The PDK used here is ASAP7 with modified .lib files: the timing, capacitance and power values were changed, while the .lef, .gds and wire RC files are unchanged. All results below are for the modified .lib, and differ from what the original PDK gives.

<file path="src/rtl/pipe_hazard_ctrl.sv">
// Hazard and sequencing controller for the 5-stage 16-bit pipeline.
// Generates stall/flush controls, ALU forwarding selects and memory-wait diagnostics.
//
// state       | meaning
// ------------+---------------------------------------------------------
// RUN         | no hazard was seen on the previous cycle
// LOAD_BUBBLE | a load-use bubble was inserted on the previous cycle
// MEM_WAIT    | a data-memory access was waiting on the previous cycle
module pipe_hazard_ctrl #(
    parameter int ADDR_W     = 4,
    parameter int WAIT_LIMIT = 255,
    parameter int CNT_W      = 16
) (
    input  logic              clk,
    input  logic              reset,
    input  logic [ADDR_W-1:0] rs1D,
    input  logic [ADDR_W-1:0] rs2D,
    input  logic              useRs1D,
    input  logic              useRs2D,
    input  logic [ADDR_W-1:0] destAddE,
    input  logic              RegWriteE,
    input  logic              MemToRegE,
    input  logic [ADDR_W-1:0] destAddM,
    input  logic              RegWriteM,
    input  logic [ADDR_W-1:0] destAddW,
    input  logic              RegWriteW,
    input  logic              branchTakenE,
    input  logic              memReqM,
    input  logic              memReadyM,
    output logic              stallF,
    output logic              stallD,
    output logic              stallE,
    output logic              stallM,
    output logic              flushD,
    output logic              flushE,
    output logic [1:0]        fwdSel1E,
    output logic [1:0]        fwdSel2E,
    output logic              memTimeout,
    output logic [CNT_W-1:0]  stallCount,
    output logic [1:0]        stateOut
);

    localparam logic [1:0]  S_RUN  = 2'd0;
    localparam logic [1:0]  S_LB   = 2'd1;
    localparam logic [1:0]  S_MW   = 2'd2;
    localparam logic [16:0] LIMIT  = 17'(WAIT_LIMIT);

    logic [1:0]        state;
    logic [1:0]        state_nxt;
    logic              mem_wait;
    logic              load_use;
    logic [ADDR_W-1:0] rs1E;
    logic [ADDR_W-1:0] rs2E;
    logic              use1E;
    logic              use2E;
    logic [15:0]       wait_cnt;
    logic [16:0]       wait_inc;

    assign mem_wait = memReqM & ~memReadyM;
    assign load_use = RegWriteE & MemToRegE &
                      ((useRs1D & (rs1D == destAddE)) | (useRs2D & (rs2D == destAddE)));

    always_ff @(posedge clk or negedge reset) begin
        if (!reset) state <= S_RUN;
        else        state <= state_nxt;
    end

    always_comb begin
        state_nxt = S_RUN;
        if (mem_wait)                       state_nxt = S_MW;
        else if (load_use && !branchTakenE) state_nxt = S_LB;
    end

    // Controls are Mealy: they react to the hazard in the same cycle it is visible.
    always_comb begin
        stallF = 1'b0;
        stallD = 1'b0;
        stallE = 1'b0;
        stallM = 1'b0;
        flushD = 1'b0;
        flushE = 1'b0;
        if (reset) begin
            if (mem_wait) begin
                stallF = 1'b1;
                stallD = 1'b1;
                stallE = 1'b1;
                stallM = 1'b1;
            end else if (branchTakenE) begin
                flushD = 1'b1;
                flushE = 1'b1;
            end else if (load_use) begin
                stallF = 1'b1;
                stallD = 1'b1;
                flushE = 1'b1;
            end
        end
    end

    assign stateOut = state;

    always_ff @(posedge clk or negedge reset) begin
        if (!reset) begin
            rs1E  <= '0;
            rs2E  <= '0;
            use1E <= 1'b0;
            use2E <= 1'b0;
        end else if (stallE) begin
            rs1E  <= rs1E;
            rs2E  <= rs2E;
            use1E <= use1E;
            use2E <= use2E;
        end else if (flushE) begin
            rs1E  <= '0;
            rs2E  <= '0;
            use1E <= 1'b0;
            use2E <= 1'b0;
        end else begin
            rs1E  <= rs1D;
            rs2E  <= rs2D;
            use1E <= useRs1D;
            use2E <= useRs2D;
        end
    end

    always_comb begin
        fwdSel1E = 2'b00;
        fwdSel2E = 2'b00;
        if (reset) begin
            if (use1E && RegWriteM && (destAddM == rs1E))      fwdSel1E = 2'b10;
            else if (use1E && RegWriteW && (destAddW == rs1E)) fwdSel1E = 2'b01;
            if (use2E && RegWriteM && (destAddM == rs2E))      fwdSel2E = 2'b10;
            else if (use2E && RegWriteW && (destAddW == rs2E)) fwdSel2E = 2'b01;
        end
    end

    // Every cycle the access is still waiting counts, including the one that enters MEM_WAIT;
    // the counter parks at the limit so it cannot wrap.
    assign wait_inc = {1'b0, wait_cnt} + 17'd1;

    always_ff @(posedge clk or negedge reset) begin
        if (!reset) begin
            wait_cnt   <= '0;
            memTimeout <= 1'b0;
        end else if (mem_wait) begin
            if ({1'b0, wait_cnt} < LIMIT) wait_cnt <= wait_inc[15:0];
            if (wait_inc >= LIMIT)        memTimeout <= 1'b1;
        end else begin
            wait_cnt <= '0;
        end
    end

    always_ff @(posedge clk or negedge reset) begin
        if (!reset)                        stallCount <= '0;
        else if (stallF && !(&stallCount)) stallCount <= stallCount + 1'b1;
    end

endmodule

</file>
<file path="config.mk">
export PLATFORM = asap7
export DESIGN_NAME = pipe_hazard_ctrl
export DESIGN_NICKNAME = d
export VERILOG_FILES = /design/src/rtl/pipe_hazard_ctrl.sv
export SDC_FILE = /design/constraint.sdc
export NUM_CORES = 1
export LEC_CHECK = 0
export ABC_AREA = 1
export BUFFER_PORTS_ARGS = -buffer_cell BUFx2_ASAP7_75t_R
export CAP_MARGIN = 20
export CORE_MARGIN = 1
export CORE_UTILIZATION = 50
export CORNER = TC
export CTS_CLUSTER_DIAMETER = 25
export CTS_CLUSTER_SIZE = 28
export DETAILED_ROUTE_END_ITERATION = 16
export PLACE_DENSITY = 0.73
export SLEW_MARGIN = 20
export SYNTH_ARGS = -nofsm -noshare
export SYNTH_HDL_FRONTEND = slang
export SYNTH_SLANG_ARGS = --single-unit
export TC_NLDM_LIB_FILES = /design/modified/asap7sc7p5t_AO_RVT_TT_nldm_211120.lib /design/modified/asap7sc7p5t_INVBUF_RVT_TT_nldm_220122.lib /design/modified/asap7sc7p5t_OA_RVT_TT_nldm_211120.lib /design/modified/asap7sc7p5t_SIMPLE_RVT_TT_nldm_211120.lib /design/modified/asap7sc7p5t_SEQ_RVT_TT_nldm_220123.lib
</file>
<file path="constraint.sdc">
# times in ps, capacitances in fF
create_clock -name clk -period 430 [get_ports clk]
set_input_delay 21.5 -clock clk [delete_from_list [all_inputs] [get_ports clk]]
set_output_delay 21.5 -clock clk [all_outputs]
set_load 5 [all_outputs]
</file>
<file path="asap7_excerpts/config.mk">
# Some lines of asap7/config.mk
# The design's config.mk overrides what is set with ?=.
export DONT_USE_CELLS          = *x1p*_ASAP7* *xp*_ASAP7*
export DONT_USE_CELLS          += SDF* ICG*
export PLACE_DENSITY ?= 0.60
export MIN_ROUTING_LAYER       ?= M2
export MIN_CLK_ROUTING_LAYER   ?= M4
export MAX_ROUTING_LAYER       ?= M7
</file>
<file path="asap7_excerpts/tech.lef">
# Some lines of asap7/lef/asap7_tech_1x_201209.lef
LAYER M1
  TYPE ROUTING ;
  DIRECTION VERTICAL ;
  PITCH 0.036 ;
  WIDTH 0.018 ;
END M1
LAYER M2
  TYPE ROUTING ;
  DIRECTION HORIZONTAL ;
  WIDTH 0.018 ;
  PITCH 0.045 0.036 ;
END M2
LAYER M3
  TYPE ROUTING ;
  DIRECTION VERTICAL ;
  PITCH 0.036 ;
  WIDTH 0.018 ;
END M3
LAYER M4
  TYPE ROUTING ;
  DIRECTION HORIZONTAL ;
  PITCH 0.048 ;
  WIDTH 0.024 ;
END M4
LAYER M5
  TYPE ROUTING ;
  DIRECTION VERTICAL ;
  PITCH 0.048 ;
  WIDTH 0.024 ;
END M5
LAYER M6
  TYPE ROUTING ;
  DIRECTION HORIZONTAL ;
  PITCH 0.064 ;
  WIDTH 0.032 ;
END M6
LAYER M7
  TYPE ROUTING ;
  DIRECTION VERTICAL ;
  PITCH 0.064 ;
  WIDTH 0.032 ;
  TYPE ROUTING ;
  DIRECTION VERTICAL ;
END M7
# Some lines of asap7/lef/asap7sc7p5t_28_R_1x_220121a.lef
SITE asap7sc7p5t
  CLASS CORE ;
  SIZE 0.054 BY 0.270 ;
END asap7sc7p5t
</file>
<file path="asap7_excerpts/setRC.tcl">
# Some lines of asap7/setRC.tcl
# Resistance in kohm and capacitance in fF, per um of wire. Final timing uses extracted values instead.
set_layer_rc -layer M2 -resistance 4.62311E-02 -capacitance 1.84542E-01
set_layer_rc -layer M3 -resistance 3.63251E-02 -capacitance 1.53955E-01
set_layer_rc -layer M4 -resistance 2.03083E-02 -capacitance 1.89434E-01
set_layer_rc -layer M5 -resistance 1.93005E-02 -capacitance 1.71593E-01
set_layer_rc -layer M6 -resistance 1.18619E-02 -capacitance 1.76146E-01
set_layer_rc -layer M7 -resistance 1.25311E-02 -capacitance 1.47030E-01
set_wire_rc -signal -resistance 3.23151E-02 -capacitance 1.73323E-01
set_wire_rc -clock -resistance 5.13971E-02 -capacitance 1.44549E-01
</file>
<file path="asap7_excerpts/modified/cells.lib">
/* modified .lib (not the original values) */
/* Excerpt of the modified library that the flow read. It holds, for a selection of cell families,
   the type with the most total area after synthesis (run 1). It also covers part of the worst setup
   path after synthesis (run 1). Some of that path's arcs have their delay table, with only the
   index points near the path's slews and loads. Of an arc's conditions, only those that set its
   delay on the path are kept. Further tables are examples, with their first few index points only.
   All files have the units and conditions of the first. Other cells, attributes and tables are
   omitted. */
/* /design/modified/asap7sc7p5t_AO_RVT_TT_nldm_211120.lib (modified) */
library (asap7sc7p5t_AO_RVT_TT_nldm_211120) {
  delay_model : table_lookup;
  capacitive_load_unit (1,ff);
  leakage_power_unit : "1pW";
  time_unit : "1ps";
  voltage_unit : "1V";
  nom_voltage : 0.7;
  lu_table_template (delay_template_7x7_x1) {
    variable_1 : input_net_transition;
    variable_2 : total_output_net_capacitance;
  }
  power_lut_template (power_template_7x7_x1) {
    variable_1 : input_transition_time;
    variable_2 : total_output_net_capacitance;
  }
  cell (AOI21x1_ASAP7_75t_R) {
    area : 0.11664;
    leakage_power () {
      value : 95.2193;
    }
    pin (Y) {
      direction : output;
      function : "(!A1 * !B) + (!A2 * !B)";
      timing () {
        related_pin : "B";
        timing_sense : negative_unate;
        timing_type : combinational;
        when : "(A1 * !A2)";
        cell_rise (delay_template_7x7_x1) {
          index_1 ("5, 10, 20, 40");
          index_2 ("0.36, 0.72");
          values ( \
            "7.21763, 8.4264", \
            "8.44985, 9.63836", \
            "10.7232, 12.2021", \
            "13.8068, 15.7194" \
          );
        }
      }
      internal_power () {
        related_pin : "B";
        when : "(!A1 * !A2)";
        rise_power (power_template_7x7_x1) {
          index_1 ("5, 10, 20");
          index_2 ("0.36, 0.72, 1.44");
          values ( \
            "0.180096, 0.182899, 0.186318", \
            "0.176018, 0.179503, 0.182656", \
            "0.175832, 0.175788, 0.176882" \
          );
        }
      }
    }
    pin (A1) {
      direction : input;
      capacitance : 0.878891;
    }
    pin (A2) {
      direction : input;
      capacitance : 0.760998;
    }
    pin (B) {
      direction : input;
      capacitance : 0.896152;
    }
  }
}
/* /design/modified/asap7sc7p5t_INVBUF_RVT_TT_nldm_220122.lib (modified) */
library (asap7sc7p5t_INVBUF_RVT_TT_nldm_211120) {
  lu_table_template (delay_template_7x7_x1) {
    variable_1 : input_net_transition;
    variable_2 : total_output_net_capacitance;
  }
  cell (BUFx2_ASAP7_75t_R) {
    area : 0.0729;
    leakage_power () {
      value : 201.91;
    }
    pin (Y) {
      direction : output;
      function : "A";
    }
    pin (A) {
      direction : input;
      capacitance : 0.550307;
    }
  }
  cell (BUFx6f_ASAP7_75t_R) {
    area : 0.1458;
    pin (Y) {
      direction : output;
      function : "A";
      timing () {
        related_pin : "A";
        timing_sense : positive_unate;
        timing_type : combinational;
        cell_rise (delay_template_7x7_x1) {
          index_1 ("10, 20, 40");
          index_2 ("5.76, 11.52, 23.04");
          values ( \
            "15.8226, 19.3998, 26.0749", \
            "18.591, 22.1534, 28.8226", \
            "22.8402, 26.4417, 33.1442" \
          );
        }
      }
    }
    pin (A) {
      direction : input;
      capacitance : 1.23896;
    }
  }
  cell (INVx1_ASAP7_75t_R) {
    area : 0.04374;
    leakage_power () {
      value : 77.7614;
    }
    pin (Y) {
      direction : output;
      function : "!A";
      timing () {
        related_pin : "A";
        timing_sense : negative_unate;
        timing_type : combinational;
        cell_rise (delay_template_7x7_x1) {
          index_1 ("5, 10, 20");
          index_2 ("0.72, 1.44, 2.88");
          values ( \
            "6.69994, 9.54601, 15.1082", \
            "8.43838, 11.2674, 16.7935", \
            "11.2454, 14.8105, 20.5297" \
          );
        }
      }
    }
    pin (A) {
      direction : input;
      capacitance : 0.489743;
    }
  }
}
/* /design/modified/asap7sc7p5t_OA_RVT_TT_nldm_211120.lib (modified) */
library (asap7sc7p5t_OA_RVT_TT_nldm_211120) {
  lu_table_template (delay_template_7x7_x1) {
    variable_1 : input_net_transition;
    variable_2 : total_output_net_capacitance;
  }
  cell (OA21x2_ASAP7_75t_R) {
    area : 0.10206;
    leakage_power () {
      value : 215.165;
    }
    pin (Y) {
      direction : output;
      function : "(A1 * B) + (A2 * B)";
      timing () {
        related_pin : "A1";
        timing_sense : positive_unate;
        timing_type : combinational;
        cell_rise (delay_template_7x7_x1) {
          index_1 ("5, 10");
          index_2 ("1.44, 2.88, 5.76");
          values ( \
            "29.2385, 34.3507, 43.2236", \
            "31.3467, 36.4554, 45.3173" \
          );
        }
      }
    }
    pin (A1) {
      direction : input;
      capacitance : 0.482575;
    }
    pin (A2) {
      direction : input;
      capacitance : 0.508855;
    }
    pin (B) {
      direction : input;
      capacitance : 0.498209;
    }
  }
}
/* /design/modified/asap7sc7p5t_SIMPLE_RVT_TT_nldm_211120.lib (modified) */
library (asap7sc7p5t_SIMPLE_RVT_TT_nldm_211120) {
  lu_table_template (delay_template_7x7_x1) {
    variable_1 : input_net_transition;
    variable_2 : total_output_net_capacitance;
  }
  power_lut_template (power_template_7x7_x1) {
    variable_1 : input_transition_time;
    variable_2 : total_output_net_capacitance;
  }
  cell (AND3x1_ASAP7_75t_R) {
    area : 0.08748;
    leakage_power () {
      value : 97.7372;
    }
    pin (Y) {
      direction : output;
      function : "(A * B * C)";
      timing () {
        related_pin : "A";
        timing_sense : positive_unate;
        timing_type : combinational;
        cell_rise (delay_template_7x7_x1) {
          index_1 ("5, 10, 20");
          index_2 ("0.72, 1.44");
          values ( \
            "30.2264, 35.4461", \
            "32.0146, 37.2996", \
            "35.9698, 41.1029" \
          );
        }
      }
    }
    pin (A) {
      direction : input;
      capacitance : 0.631038;
    }
    pin (B) {
      direction : input;
      capacitance : 0.591726;
    }
    pin (C) {
      direction : input;
      capacitance : 0.59095;
    }
  }
  cell (NAND2x1_ASAP7_75t_R) {
    area : 0.08748;
    leakage_power () {
      value : 72.9884;
    }
    pin (Y) {
      direction : output;
      function : "(!A) + (!B)";
    }
    pin (A) {
      direction : input;
      capacitance : 0.772343;
    }
    pin (B) {
      direction : input;
      capacitance : 0.772458;
    }
  }
  cell (NAND3x2_ASAP7_75t_R) {
    area : 0.2916;
    pin (Y) {
      direction : output;
      function : "(!A) + (!B) + (!C)";
      timing () {
        related_pin : "A";
        timing_sense : negative_unate;
        timing_type : combinational;
        cell_rise (delay_template_7x7_x1) {
          index_1 ("10, 20, 40");
          index_2 ("1.44, 2.88, 5.76, 11.52");
          values ( \
            "17.2945, 22.0484, 31.0547, 48.457", \
            "22.2981, 27.2237, 36.2533, 53.8314", \
            "29.5692, 36.0879, 46.7818, 64.2247" \
          );
        }
      }
    }
    pin (A) {
      direction : input;
      capacitance : 2.0622;
    }
    pin (B) {
      direction : input;
      capacitance : 2.01581;
    }
    pin (C) {
      direction : input;
      capacitance : 1.86004;
    }
  }
  cell (NOR2x1_ASAP7_75t_R) {
    area : 0.08748;
    leakage_power () {
      value : 63.1884;
    }
    pin (Y) {
      direction : output;
      function : "(!A * !B)";
      internal_power () {
        related_pin : "B";
        rise_power (power_template_7x7_x1) {
          index_1 ("5, 10");
          index_2 ("0.72, 1.44, 2.88");
          values ( \
            "0.130006, 0.132554, 0.134385", \
            "0.125884, 0.129805, 0.130893" \
          );
        }
      }
    }
    pin (A) {
      direction : input;
      capacitance : 0.730993;
    }
    pin (B) {
      direction : input;
      capacitance : 0.742541;
    }
  }
  cell (NOR3x2_ASAP7_75t_R) {
    area : 0.2916;
    pin (Y) {
      direction : output;
      function : "(!A * !B * !C)";
      timing () {
        related_pin : "A";
        timing_sense : negative_unate;
        timing_type : combinational;
        cell_fall (delay_template_7x7_x1) {
          index_1 ("20, 40, 80");
          index_2 ("2.88, 5.76, 11.52");
          values ( \
            "19.5531, 25.4299, 36.9842", \
            "25.4368, 33.2316, 45.1406", \
            "33.7058, 43.9592, 59.9119" \
          );
        }
      }
      timing () {
        related_pin : "B";
        timing_sense : negative_unate;
        timing_type : combinational;
        cell_fall (delay_template_7x7_x1) {
          index_1 ("20, 40, 80");
          index_2 ("2.88, 5.76");
          values ( \
            "21.6993, 27.5555", \
            "28.7093, 35.7776", \
            "38.6608, 47.9757" \
          );
        }
      }
    }
    pin (A) {
      direction : input;
      capacitance : 1.94388;
    }
    pin (B) {
      direction : input;
      capacitance : 1.90102;
    }
    pin (C) {
      direction : input;
      capacitance : 1.75366;
    }
  }
  cell (OR3x1_ASAP7_75t_R) {
    area : 0.08748;
    leakage_power () {
      value : 72.1141;
    }
    pin (Y) {
      direction : output;
      function : "(A) + (B) + (C)";
      timing () {
        related_pin : "A";
        timing_sense : positive_unate;
        timing_type : combinational;
        cell_rise (delay_template_7x7_x1) {
          index_1 ("5, 10, 20");
          index_2 ("0.72, 1.44");
          values ( \
            "14.236, 17.5105", \
            "16.029, 19.2973", \
            "19.1053, 22.3815" \
          );
        }
      }
    }
    pin (A) {
      direction : input;
      capacitance : 0.502783;
    }
    pin (B) {
      direction : input;
      capacitance : 0.470103;
    }
    pin (C) {
      direction : input;
      capacitance : 0.470346;
    }
  }
  cell (TIEHIx1_ASAP7_75t_R) {
    area : 0.04374;
    leakage_power () {
      value : 1.04343;
    }
    pin (H) {
      direction : output;
      function : "1";
    }
  }
  cell (XOR2x2_ASAP7_75t_R) {
    area : 0.16038;
    leakage_power () {
      value : 320.655;
    }
    pin (Y) {
      direction : output;
      function : "(A * !B) + (!A * B)";
      timing () {
        related_pin : "A";
        timing_sense : positive_unate;
        timing_type : combinational;
        when : "!B";
        cell_rise (delay_template_7x7_x1) {
          index_1 ("5, 10, 20");
          index_2 ("1.44, 2.88, 5.76");
          values ( \
            "20.8296, 24.3622, 30.4165", \
            "21.9204, 25.4506, 31.5048", \
            "23.9429, 27.4567, 33.4898" \
          );
        }
      }
    }
    pin (A) {
      direction : input;
      capacitance : 0.745878;
    }
    pin (B) {
      direction : input;
      capacitance : 0.787345;
    }
  }
}
/* /design/modified/asap7sc7p5t_SEQ_RVT_TT_nldm_220123.lib (modified) */
library (asap7sc7p5t_SEQ_RVT_TT_nldm_220123) {
  lu_table_template (delay_template_7x7) {
    variable_1 : input_net_transition;
    variable_2 : total_output_net_capacitance;
  }
  power_lut_template (passive_power_template_7x1) {
    variable_1 : input_transition_time;
  }
  cell (DFFASRHQNx1_ASAP7_75t_R) {
    area : 0.37908;
    leakage_power () {
      value : 352.037;
    }
    pin (QN) {
      direction : output;
      function : "IQN";
      timing () {
        related_pin : "CLK";
        timing_sense : non_unate;
        timing_type : rising_edge;
        cell_rise (delay_template_7x7) {
          index_1 ("5, 10, 20");
          index_2 ("2.88, 5.76");
          values ( \
            "74.7518, 90.975", \
            "76.74, 92.9642", \
            "80.608, 96.8265" \
          );
        }
      }
    }
    pin (CLK) {
      direction : input;
      capacitance : 0.342545;
      internal_power () {
        when : "(!D * !RESETN * !SETN * !QN)";
        rise_power (passive_power_template_7x1) {
          index_1 ("5, 10");
          values ( \
            "0.248323, 0.24562" \
          );
        }
      }
    }
    pin (D) {
      direction : input;
      capacitance : 0.415642;
    }
    pin (RESETN) {
      direction : input;
      capacitance : 0.547445;
    }
    pin (SETN) {
      direction : input;
      capacitance : 0.798793;
    }
    ff (IQN,IQNN) {
      clear : "!SETN";
      clocked_on : "CLK";
      next_state : "!D";
      preset : "!RESETN";
    }
  }
}
</file>
The following results are with the modified .lib, not the original.
# Word level (Yosys, flattened, before mapping)
# Cells that the tools add are included.
[op_classes]
add_sub_neg = 2
multipliers = 0
div = 0
n_lt_le_gt_ge = 2
eq_ne = 7
shift = 0
muxes = 26
bitwise_logic = 7
n_reduce_logical = 14
[op_table]
columns = ["operator", "count"]
rows = [
  ["two-way mux 16 bit", 2],
  ["== test 4 bit", 6],
  ["adder 16 x 1 -> 17 bit, second input constant", 1],
  [">= comparator 17 x 8 -> 1 bit, second input constant", 1],
  ["two-way mux 1 bit", 17],
  ["adder 16 x 1 -> 16 bit, second input constant", 1],
  ["< comparator 16 x 8 -> 1 bit, second input constant", 1],
  ["AND reduction 16 bit", 1],
  ["logical AND 1 bit", 10],
  ["two-way mux 2 bit", 5],
  ["two-way mux 4 bit", 2],
  ["bitwise AND 1 bit", 5],
  ["logical NOT 1 bit", 2],
  ["!= test 2 x 1 -> 1 bit, second input constant", 1],
  ["AND reduction 2 bit", 1],
  ["NOT 1 bit", 1],
  ["OR 1 bit", 1],
]
[totals]
ff_bits = 45
latchBits = 0
mem_bits_rw = 0
rom_bits = 0
in_bits = 31
out_inout_bits = 29
word_cells = 66
n_memories = 0

# Depth between registers and ports, before layout
# Gate-level depths: netlist (run 1).
[depth]
depth_word = 9
ltp_mapped = 11

# Worst setup path before layout (run 1)
# OpenSTA, ideal clock, no wires.
[synth_path]
path_type = "register to register"
startpoint = "register stallCount[0]"
endpoint = "register stallCount[9]"
setup_time_ps = 24.3
arrival_time_ps = 296.7
required_time_ps = 405.7
path_slack_ps = 108.9
path_stages_with_launch = 10
n_path_buf = 1
path_cell_list = "DFFASRHQNx1 NOR2x2 NAND2x2 NOR3x2 NAND3x2 NOR3x2 NAND2x2 BUFx6f AOI21x1 AOI21x1"
[synth_via]
elab_chain_cells = 3
[synth_rtl]
columns = ["element", "line", "rtl"]
rows = [
  ["start: declaration", "39", "output logic [CNT_W-1:0] stallCount,"],
  ["start signal: assignment", "154", "else if (stallF && !(&stallCount)) stallCount <= stallCount + 1'b1;"],
  ["branches (longest 3 deep; another with adder 16 x 1 -> 16 bit)", "n/a", ""],
]
# Several ways; the timed one is not identified.
# A chain may end at the register's enable or synchronous reset.

# Worst setup path in the final report (run 1)
[layout_path]
startpoint = "register stallCount[0]"
endpoint = "register stallCount[8]"
# Same word-level chain as after synthesis.

# Cells and area after synthesis (run 1), for the excerpt's cell types
[synth_cells_by_type]
columns = ["cell_type", "count", "total_area_um2"]
rows = [
  ["DFFASRHQNx1", 45, 17.059],
  ["NOR2x1", 51, 4.461],
  ["AOI21x1", 33, 3.849],
  ["INVx1", 77, 3.368],
  ["XOR2x2", 21, 3.368],
  ["NAND2x1", 16, 1.400],
  ["OA21x2", 9, 0.919],
  ["AND3x1", 9, 0.787],
  ["OR3x1", 7, 0.612],
  ["BUFx2", 8, 0.583],
  ["NOR3x2", 2, 0.583],
  ["NAND3x2", 1, 0.292],
  ["BUFx6f", 1, 0.146],
  ["TIEHIx1", 1, 0.044],
  ["other types (16)", 75, 9.535],
  ["all cells", 356, 47.006],
]

# Cell delays on the worst setup path before layout (run 1)
# OpenSTA, ideal clock, no wires.
[synth_launch]
path_type = "register to register"
launch_clock_arrival_ps = 0.0
[synth_arcs]
columns = ["cell_type", "pins", "edges", "in_slew_ps", "fanout", "output_load_fF", "cell_delay_ps", "t_out_ps"]
rows = [
  ["DFFASRHQNx1", "CLK to QN", "rise to rise", 0.0, 4, 3.14, 74.2, 74.2],
  ["NOR2x2", "A to Y", "rise to fall", 47.7, 2, 2.34, 25.9, 100.2],
  ["NAND2x2", "B to Y", "fall to rise", 26.1, 3, 3.01, 28.1, 128.2],
  ["NOR3x2", "B to Y", "rise to fall", 34.2, 3, 3.32, 27.7, 155.9],
  ["NAND3x2", "A to Y", "fall to rise", 32.3, 4, 4.35, 37.8, 193.7],
  ["NOR3x2", "A to Y", "rise to fall", 52.2, 3, 3.23, 29.0, 222.7],
  ["NAND2x2", "B to Y", "fall to rise", 31.2, 4, 3.52, 32.0, 254.8],
  ["BUFx6f", "A to Y", "rise to rise", 37.8, 10, 8.25, 23.9, 278.7],
  ["AOI21x1", "A2 to Y", "rise to fall", 14.4, 1, 0.89, 8.5, 287.2],
  ["AOI21x1", "B to Y", "fall to rise", 13.6, 1, 0.42, 9.5, 296.7],
]
[synth_capture]
arrival_time_ps = 296.7
required_time_ps = 405.7
path_slack_ps = 108.9

The following results are with the modified .lib, not the original.
==> results of run 1 <==
==> registers in the layout, summed over array words and instances (netlist names) <==
| signal | cells |
|---|---|
| use2E | 1 |
| rs1E | 4 |
| rs2E | 4 |
| memTimeout | 1 |
| stateOut | 2 |
| use1E | 1 |
| stallCount | 16 |
| wait_cnt | 16 |
==> metal layers <==
metal  up-vias  global-route usage, %  wire length, um
M7           -                      0                0
M2        1718                   17.3              318
M1        1265                      -                -
M6           0                      0                0
M5           0                   2.37               31
M4          33                   2.03               72
M3         163                   16.4              428
==> area by class of cell <==
cell class	count	area [sq um]
fillers	500	35.9
clock buffers	6	0.481
multi-input cells	215	25.2
repair buffers	64	4.69
flip-flops and latches	45	17.1
clock inverters	1	0.0875
tie cells	45	1.97
well taps	70	2.04
inverters	85	3.88
==> per-stage QoR <==
step	setup slack, ps	utilization, %	total power, mW	instances	cell area [sq um]
final	76.5	60.7	0.273	531	55.4
after detailed placement	77.6	59.8	0.231	521	54.6
after floorplan	109	-	0.207	400	48.9
after CTS	77.6	60.7	0.274	531	55.4
after global routing	57.8	60.7	0.285	531	55.4
after global placement	89.3	59.8	0.229	521	54.6
==> how the worst min path moves through the flow <==
stage	startpoint	endpoint	slack [ps]	cells after the start
5_1_grt	rs1D[2]	rs1E[2]$_DFFE_PN0N_	0.7	4
4_1_cts	rs1D[2]	rs1E[2]$_DFFE_PN0N_	2	4
3_5_place_dp	reset	wait_cnt[7]$_DFFE_PN0P_	19	1
6_report	rs1D[2]	rs1E[2]$_DFFE_PN0N_	4	4
3_3_place_gp	reset	wait_cnt[7]$_DFFE_PN0P_	18	1
2_1_floorplan	reset	memTimeout$_DFFE_PN0P_	-3	0
==> power groups by stage <==
stage	sequential, mW	combinational (mW)	clock [mW]
floorplan	0.116	0.0909	0
global placement	0.117	0.112	0
detailed placement	0.118	0.113	0
CTS	0.115	0.114	0.0453
global route	0.117	0.120	0.0488
finish	0.115	0.113	0.0439
==> cells in the final DEF, fill, tap and decap left out <==
cell	count
NAND3x1	1
AND2x2	7
AO31x2	1
AO21x1	7
XNOR2x2	14
NOR2x2	3
NAND2x1	16
NOR3x2	2
NAND2x2	2
AOI211x1	6
AND4x1	4
NOR3x1	2
INVx3	3
XOR2x2	21
AOI22x1	14
BUFx5	1
INVx2	5
OR4x1	4
INVx4	1
OA21x2	9
AOI21x1	33
AND3x1	9
BUFx3	2
NAND3x2	1
NOR2x1	51
INVx1	77
OR3x1	7
DFFASRHQNx1	45
OR5x1	1
BUFx2	67
TIEHIx1	45
==> repair_timing <==
action	4_1_cts	5_1_grt
hold buffers	3	0
endpoints found under the hold margin	9	0
setup endpoints to repair	0	0
==> logic make-up (layout without fill, tap and decap cells) <==
logic type,Yosys count,in the layout,share of synthesized area (%)
AO/OA/AOI/OAI,70,70,18.5
XOR/XNOR,35,35,11.9
buffers and inverters,95,156,9.99
flip-flops,45,45,36.3
other,1,45,0.0931
AND/OR/NAND/NOR,110,110,23.2
==> worst max-delay path, cell delays in order (launching register included) <==
cell and delay [ps]:
DFFASRHQNx1 88, NOR2x2 28, NAND2x2 30, NOR3x2 29, NAND3x2 39, NOR3x2 30
NAND2x2 59, AOI21x1 16, AOI21x1 11
==> flow_metrics.py, run 1 <==
metrics = {
    "logic_synthesis": {
        "synth_area_leaders": "DFFASRHQNx1, NOR2x1, AOI21x1",
        "synthDistinctLibCells": 30,
        "synth_top_cell_by_area": "DFFASRHQNx1",
        "syn_avg_cell_area_sq_um": 0.132,
        "synthCells": 356,
        "synthDominantCellAreaShare_pct": 36.3,
        "ys_seq_area_share_pct": 36.3,
        "synth_top_cells_by_count": "INVx1, NOR2x1, DFFASRHQNx1, AOI21x1, XOR2x2",
        "synth.most_common_cell": "INVx1",
        "async_flop_share_pct": 100,
        "synthFlopType": "DFFASRHQNx1",
        "ys_seq_elements": 45,
        "synth_warnings": 1,
        "synth_area_sq_um": 47.0,
    },
    "power": {
        "power.density_nw_per_um2": 4920,
        "ir_worst_vdd_v": 0.00158,
        "p_comb_share_pct": 41.5,
        "power.switching_uw": 120,
        "p_leak_nw": 41.7,
        "p_seq_share_pct": 42.3,
        "intPower_uw": 153,
        "p_clk_share_pct": 16.1,
        "switching_share_pct": 44.0,
    },
    "setup_path": {
        "start_kind": "flop",
        "regToRegSetupSlack_ps": 77,
        "crit_fanout": 13,
        "required_ps": 454,
        "r2r_start": "stallCount[0]$_DFFE_PN0P_",
        "reg2regPathDepth": 8,
        "timing.rr.end": "stallCount[8]$_DFFE_PN0P_",
        "cp.arrival_ps": 377,
        "crit_end": "stallCount[8]$_DFFE_PN0P_",
        "cp-end-kind": "flop",
        "cp-startpoint": "stallCount[0]$_DFFE_PN0P_",
        "worstSetupPathType": "reg2reg",
    },
    "floorplanning": {
        "rows": 35,
        "core-area_sq_um": 91.3,
        "start_util_pct": 51.5,
        "die_x_um": 11.7,
        "die_area_sq_um": 137,
        "die_y_um": 11.7,
        "ios": 60,
    },
    "sta": {
        "hold_slack_ps": 4.03,
        "rsz0062_at_grt": "false",
        "setup_viol": 0,
        "skew_ps": 4.04,
        "tightest_slew_ps": 109,
        "slew_headroom_pct": 65.8,
        "fin_tns_setup_ps": 0,
        "finalMaxSlewViolations": 0,
        "final-hold-violation-count": 0,
        "post-route-min-period_ps": 353,
        "period_share_pct": 82.2,
        "clock.fmax_ghz": 2.83,
    },
    "placed_design": {
        "io_buffers": 59,
        "post-dp-hpwl_um": 680,
        "globalplace.congestion": 0.535,
    },
    "outcome": {
        "status": "completed",
    },
    "clock_tree": {
        "clk-insertion-delay-late_ps": 44,
        "cts_tree": "done",
        "clock-sinks": 45,
        "path_clk_slew_ps": 29,
        "numCtsBuffers": 5,
        "cts.repair.resized": 0,
        "cts_setup_buffers": 0,
        "clockBufferDepth": 2,
        "cts_root_buf": "BUFx2",
        "htreeDepth": 2,
    },
    "grt": {
        "grt-ovfl-total": 0,
        "grt_usage_pct": 7.83,
        "grt_pass1_wl_um": 1400,
        "grt_start_max_net_pins": 40,
        "grt_pass1_vias": 3116,
    },
    "job": {
        "drv_cap": 0,
    },
    "routing": {
        "vias_per_cell": 5.99,
        "drt_pass1_iterations": 2,
        "first_iter_violations": 28,
        "antenna_left": 0,
        "vias": 3179,
        "wirelength_um": 850,
        "detail_route.drc_violations": 0,
        "wire_per_inst_um": 1.60,
    },
    "worst_hold_path": {
        "holdCritPathClass": "in2reg",
    },
    "finish": {
        "layout-drive-gt1-share_pct": 30.2,
        "finalNetCount": 492,
        "area_delta_synth_final_pct": 17.9,
        "antenna_cells": 0,
    },
}
(Power assumes the default switching activity.)
==> inputs of run 2 (changes only) <==
PLACE_DENSITY = 0.76   (was 0.73)
clock period = 310 ps   (was 430 ps; I/O delays follow)
The following results are with the modified .lib, not the original.
==> run 2 against run 1 <==
Against the previous run:
- the flow now finishes with violations (negative setup slack)
- largest power group is now combinational logic
- via count grew 5.3%
- worst setup slack lost 77 ps
- non-clock buffer count grew 46
- die area is the same
- routed wire length grew 0.12%
- power grew 46%
- clock-buffer cell count shrank 1
- fmax grew 14%
- sequential share of layout area shrank 2.2 points
- core utilization grew 4.7 points
- final cell count grew 8.9%
- combinational power grew 60%
==> flow_metrics.py, run 2 (same netlist as run 1, synthesis figures left out) <==
metrics = {
    "setup_path": {
        "cp.arrival_ps": 337,
        "slowest_delay_ps": 81,
        "path_cells": "NOR2x2 -> NAND2x2 -> NOR3x2 -> NAND3x2 -> NOR3x2 -> NAND2x2 -> BUFx6f -> AOI21x1 -> AOI21x1",
        "cp-end-kind": "flop",
        "start_kind": "flop",
        "required_ps": 337,
        "worstSetupPathType": "reg2reg",
        "cp_slowest_cell": "DFFASRHQNx1",
        "crit_fanout": 13,
    },
    "finish": {
        "antenna_cells": 0,
        "layout-drive-gt1-share_pct": 37.2,
        "finalNetCount": 538,
        "area_delta_synth_final_pct": 27.1,
        "final_cell_mix": "INVx1, BUFx2, NOR2x1",
        "finish.utilization_pct": 65.4,
        "reg_top3": "stallCount x16, wait_cnt x16",
    },
    "routing": {
        "first_iter_violations": 52,
        "drt_pass1_iterations": 3,
        "wire_per_inst_um": 1.47,
        "antenna_left": 0,
        "wirelength_um": 851,
        "vias_per_cell": 5.79,
        "vias": 3348,
        "detail_route.drc_violations": 0,
    },
    "grt": {
        "use_m4_pct": 1.44,
        "grt.m3_usage_pct": 16.9,
        "grt_pass1_vias": 3277,
        "grt_usage_pct": 7.87,
        "grt_pass1_wl_um": 1420,
        "grt.busiest_layer": "M2",
        "m2_usage_pct": 17.2,
        "grt_start_max_net_pins": 47,
        "grt-ovfl-total": 0,
    },
    "power": {
        "power.density_nw_per_um2": 6650,
        "p_seq_share_pct": 39.2,
        "p_comb_share_pct": 45.6,
        "switching_share_pct": 44.2,
        "power.switching_uw": 176,
        "finalPower_uw": 397,
        "p_clk_share_pct": 15.2,
        "ir_worst_vdd_v": 0.00228,
        "p_leak_nw": 53.1,
        "intPower_uw": 221,
    },
    "floorplanning": {
        "die_y_um": 11.7,
        "ios": 60,
        "die_x_um": 11.7,
        "rows": 35,
        "core-area_sq_um": 91.3,
        "start_util_pct": 51.5,
        "die_area_sq_um": 137,
    },
    "placed_design": {
        "globalplace.congestion": 0.558,
        "post-dp-hpwl_um": 670,
        "pre_cts_slack_ps": -0.973,
        "io_buffers": 59,
    },
    "outcome": {
        "violations": "negative setup slack",
        "status": "finished with violations",
    },
    "sta": {
        "final-hold-violation-count": 0,
        "slew_headroom_pct": 76.1,
        "post-route-min-period_ps": 311,
        "setup_viol": 1,
        "fin_tns_setup_ps": -0.562,
        "tightest_slew_ps": 76.6,
        "finalMaxSlewViolations": 0,
        "hold_slack_ps": 1.48,
        "rsz0062_at_grt": "true",
        "skew_ps": 5.31,
        "period_share_pct": 100,
        "setup_slack_ps": -0.562,
        "clock.fmax_ghz": 3.22,
    },
    "job": {
        "drv_cap": 0,
    },
    "clock_tree": {
        "clk-insertion-delay-late_ps": 46,
        "cts_tree": "done",
        "numCtsBuffers": 5,
        "path_clk_slew_ps": 32,
        "htreeDepth": 2,
        "cts_root_buf": "BUFx2",
        "clock-sinks": 45,
        "clockBufferDepth": 2,
    },
    "worst_hold_path": {
        "holdCritPathClass": "in2reg",
    },
}
-- run 2: cell types whose count changed in the layout (fill, tap and decap cells not counted), moves of 3 or more --
cell,change
BUFx3,+31
BUFx2,+11
NOR2x1,-3
NOR2x2,+3
BUFx6f,+4
-- run 2: final timing paths --
| kind | from | end | slack, ps | cells past startpoint |
|---|---|---|---|---|
| hold / removal | useRs1D | use1E$_DFFE_PN0N_ | 1 | 5 |
| max in group asynchronous | reset | rs2E[0]$_DFFE_PN0N_ | 249 | 6 |
| setup / recovery | stallCount[0]$_DFFE_PN0P_ | stallCount[5]$_DFFE_PN0P_ | -0.6 | 9 |
| setup reg to reg | stallCount[0]$_DFFE_PN0P_ | stallCount[5]$_DFFE_PN0P_ | -0.6 | 9 |
| hold reg to reg | wait_cnt[14]$_DFFE_PN0P_ | wait_cnt[14]$_DFFE_PN0P_ | 66 | 1 |
| min in group asynchronous | reset | wait_cnt[5]$_DFFE_PN0P_ | 8 | 5 |
-- run 2: repair_timing --
action / CTS / global route
hold buffers: 13 / 1
setup endpoints to repair: 8 / 18
setup buffers: 2 / 15
endpoints found under the hold margin: 54 / 1
resized for setup: 1 / 1
pin swaps: 0 / 5
-- run 2: cell type report --
| cell class | instances | area (sq um) |
|---|---|---|
| clock inverters | 3 | 0.204 |
| flip-flops and latches | 45 | 17.1 |
| fillers | 483 | 31.6 |
| tie cells | 45 | 1.97 |
| well taps | 70 | 2.04 |
| repair buffers | 110 | 8.79 |
| inverters | 85 | 3.88 |
| clock buffers | 5 | 0.365 |
| multi-input cells | 215 | 25.4 |
-- run 2: metal layers --
layer,wire (um),vias up
M1,-,1357
M7,0,-
M6,0,0
M3,445,148
M5,39,0
M2,308,1797
M4,57,46
-- run 2: critical path: cells and delay by family, from the launching register on --
family                 cells  cell delay, ps
AND/OR/NAND/NOR            6             164
flip-flops                 1              81
buffers and inverters      1              22
AO/OA/AOI/OAI              2              20
-- run 2: stage by stage --
stage,std cells,cell area [sq um]
final,578,59.7
after global routing,578,59.7
after CTS,562,58.2
after detailed placement,539,56.5
after global placement,539,56.5
after floorplan,400,49.2
-- run 2: power groups by stage --
stage	logic [mW]	clock network [mW]	registers, mW
floorplan	0.128	0	0.160
global placement	0.171	0	0.158
detailed placement	0.173	0	0.159
CTS	0.176	0.0609	0.155
global route	0.192	0.0653	0.157
finish	0.181	0.0605	0.156
==> inputs of run 3 (changes only) <==
CORE_UTILIZATION = 42   (was 50)
PLACE_DENSITY = 0.66   (was 0.76)
The following results are with the modified .lib, not the original.
==> run 3 against run 2 <==
Against the previous run:
- the run now ends clean
- combinational power increased by 3%
- sequential share of layout area about the same
- global-route usage decreased by 0.85 points
- clock power increased by 6.4%
- fmax increased by 2.4%
- clock-buffer cell count increased by 1
- die area increased by 16%
- first-iteration DRC count decreased by 15%
- critical path type unchanged
- clock skew increased by 0.28 ps
- largest power group unchanged
- critical path depth unchanged
- power increased by 1.8%
==> flow_metrics.py, run 3 (same netlist as run 1, synthesis figures left out) <==
metrics = {
    "routing": {
        "drt-m2-wl_um": 340,
        "vias_per_cell": 5.80,
        "vias": 3383,
        "wire_per_inst_um": 1.53,
        "wirelength_um": 894,
        "detail_route.drc_violations": 0,
        "antenna_left": 0,
        "first_iter_violations": 44,
        "drt_pass1_iterations": 3,
        "wl_m4_um": 66,
        "wl_m3_um": 433,
    },
    "sta": {
        "period_share_pct": 97.8,
        "slew_headroom_pct": 74.6,
        "setup_viol": 0,
        "final-hold-violation-count": 0,
        "finalMaxSlewViolations": 0,
        "clock.fmax_ghz": 3.30,
        "tightest_slew_ps": 81.2,
        "skew_ps": 5.59,
        "post-route-min-period_ps": 303,
        "rsz0062_at_grt": "true",
    },
    "power": {
        "power.density_nw_per_um2": 6760,
        "finalPower_uw": 404,
        "p_leak_nw": 52.4,
        "ir_worst_vdd_v": 0.00224,
    },
    "grt": {
        "grt_pass1_vias": 3266,
        "grt.m3_usage_pct": 13.8,
        "grt_pass1_wl_um": 1480,
        "use_m4_pct": 1.82,
        "grt_start_max_net_pins": 35,
        "m2_usage_pct": 15.6,
        "grt-ovfl-total": 0,
        "grt.busiest_layer": "M2",
        "grt_usage_pct": 7.02,
    },
    "floorplanning": {
        "start_util_pct": 43.5,
        "core-area_sq_um": 108,
        "die_x_um": 12.6,
        "rows": 38,
        "die_y_um": 12.6,
        "die_area_sq_um": 158,
        "ios": 60,
    },
    "finish": {
        "final_cell_mix": "BUFx2, INVx1, NOR2x1",
        "final_common_cell": "BUFx2",
        "antenna_cells": 0,
        "reg_top3": "stallCount x16, wait_cnt x16",
        "final_area_sq_um": 59.9,
        "area_delta_synth_final_pct": 27.3,
        "finalNetCount": 537,
        "layout-drive-gt1-share_pct": 37.5,
    },
    "placed_design": {
        "post_dp_cell_area_sq_um": 56.7,
        "io_buffers": 59,
        "post-dp-hpwl_um": 695,
        "globalplace.congestion": 0.523,
    },
    "clock_tree": {
        "clockBufferDepth": 2,
        "cts_tree": "done",
        "numCtsBuffers": 5,
        "htreeDepth": 2,
        "path_clk_slew_ps": 33,
        "cts_root_buf": "BUFx2",
        "clk-insertion-delay-late_ps": 47,
        "clock-sinks": 45,
    },
    "worst_hold_path": {
        "holdCritPathClass": "in2reg",
    },
    "setup_path": {
        "required_ps": 338,
        "cp.arrival_ps": 332,
        "cp-end-kind": "flop",
        "regToRegSetupSlack_ps": 7,
        "start_kind": "flop",
        "crit_fanout": 13,
        "worstSetupPathType": "reg2reg",
    },
    "outcome": {
        "status": "completed",
    },
    "job": {
        "drv_cap": 0,
    },
}
==> run 3: cell types whose count changed in the layout (fill, tap and decap cells not counted), sizes merged <==
cell  before  now
INV       88   87
==> run 3: through the flow <==
| stage | hold slack, ps | setup slack (ps) | util, % | std cells | setup TNS, ps |
|---|---|---|---|---|---|
| after floorplan | -8.84 | -11.1 | - | 400 | -44.9 |
| after global placement | 17.2 | 11.2 | 52.5 | 545 | 0 |
| after detailed placement | 16.7 | 6.72 | 52.5 | 545 | 0 |
| after CTS | 0.913 | 4.73 | 54.1 | 568 | 0 |
| after global routing | -0.0755 | -7.17 | 55.4 | 583 | -57.0 |
| final | 2.78 | 6.80 | 55.4 | 583 | 0 |
==> run 3: repair_timing <==
item	in CTS	in global routing
endpoints found under the setup margin	0	21
resized for setup	0	2
hold buffers	15	0
endpoints found under the hold margin	23	0
setup buffers	0	14
==> run 3: cell type report <==
cell class	count	area [sq um]
Multi-Input combinational cell	215	25.4
Inverter	85	3.89
Clock buffer	6	0.481
Fill cell	588	48.2
Clock inverter	2	0.175
Tap cell	76	2.22
Sequential cell	45	17.1
Tie cell	45	1.97
Timing Repair Buffer	109	8.62
==> run 3: critical path, cell delays in order, from the launching register on <==
cell and delay, ps:
DFFASRHQNx1 78, NOR2x2 24, NAND2x2 29, NOR3x2 28, NAND3x2 33, NOR3x2 26
NAND2x2 23, BUFx6f 22, AOI21x1 10, AOI21x1 10
==> run 3: per-layer routing <==
layer / share of wire, % / up-vias
M2: 38 / 1808
M5: 5.9 / 0
M3: 48 / 163
M4: 7.4 / 57
M6: 0 / 0
M7: 0 / -
M1: - / 1355
==> run 3: final timing paths <==
path / from / end / cells past startpoint
worst max-delay path: stallCount[0]$_DFFE_PN0P_ / stallCount[4]$_DFFE_PN0P_ / 9
worst min-delay path: memReadyM / stateOut[1]$_DFF_PN0_ / 3
worst max register to register: stallCount[0]$_DFFE_PN0P_ / stallCount[4]$_DFFE_PN0P_ / 9
worst min register to register: wait_cnt[14]$_DFFE_PN0P_ / wait_cnt[14]$_DFFE_PN0P_ / 1
max in group asynchronous: reset / wait_cnt[2]$_DFFE_PN0P_ / 4
min in group asynchronous: reset / stateOut[1]$_DFF_PN0_ / 4
==> run 3: where the power goes <==
group	total [mW]	switching [mW]	leakage, nW	internal (mW)
logic	0.187	0.113	42.7	0.0736
registers	0.153	0.0156	8.61	0.138
clock network	0.0644	0.0487	1.02	0.0157
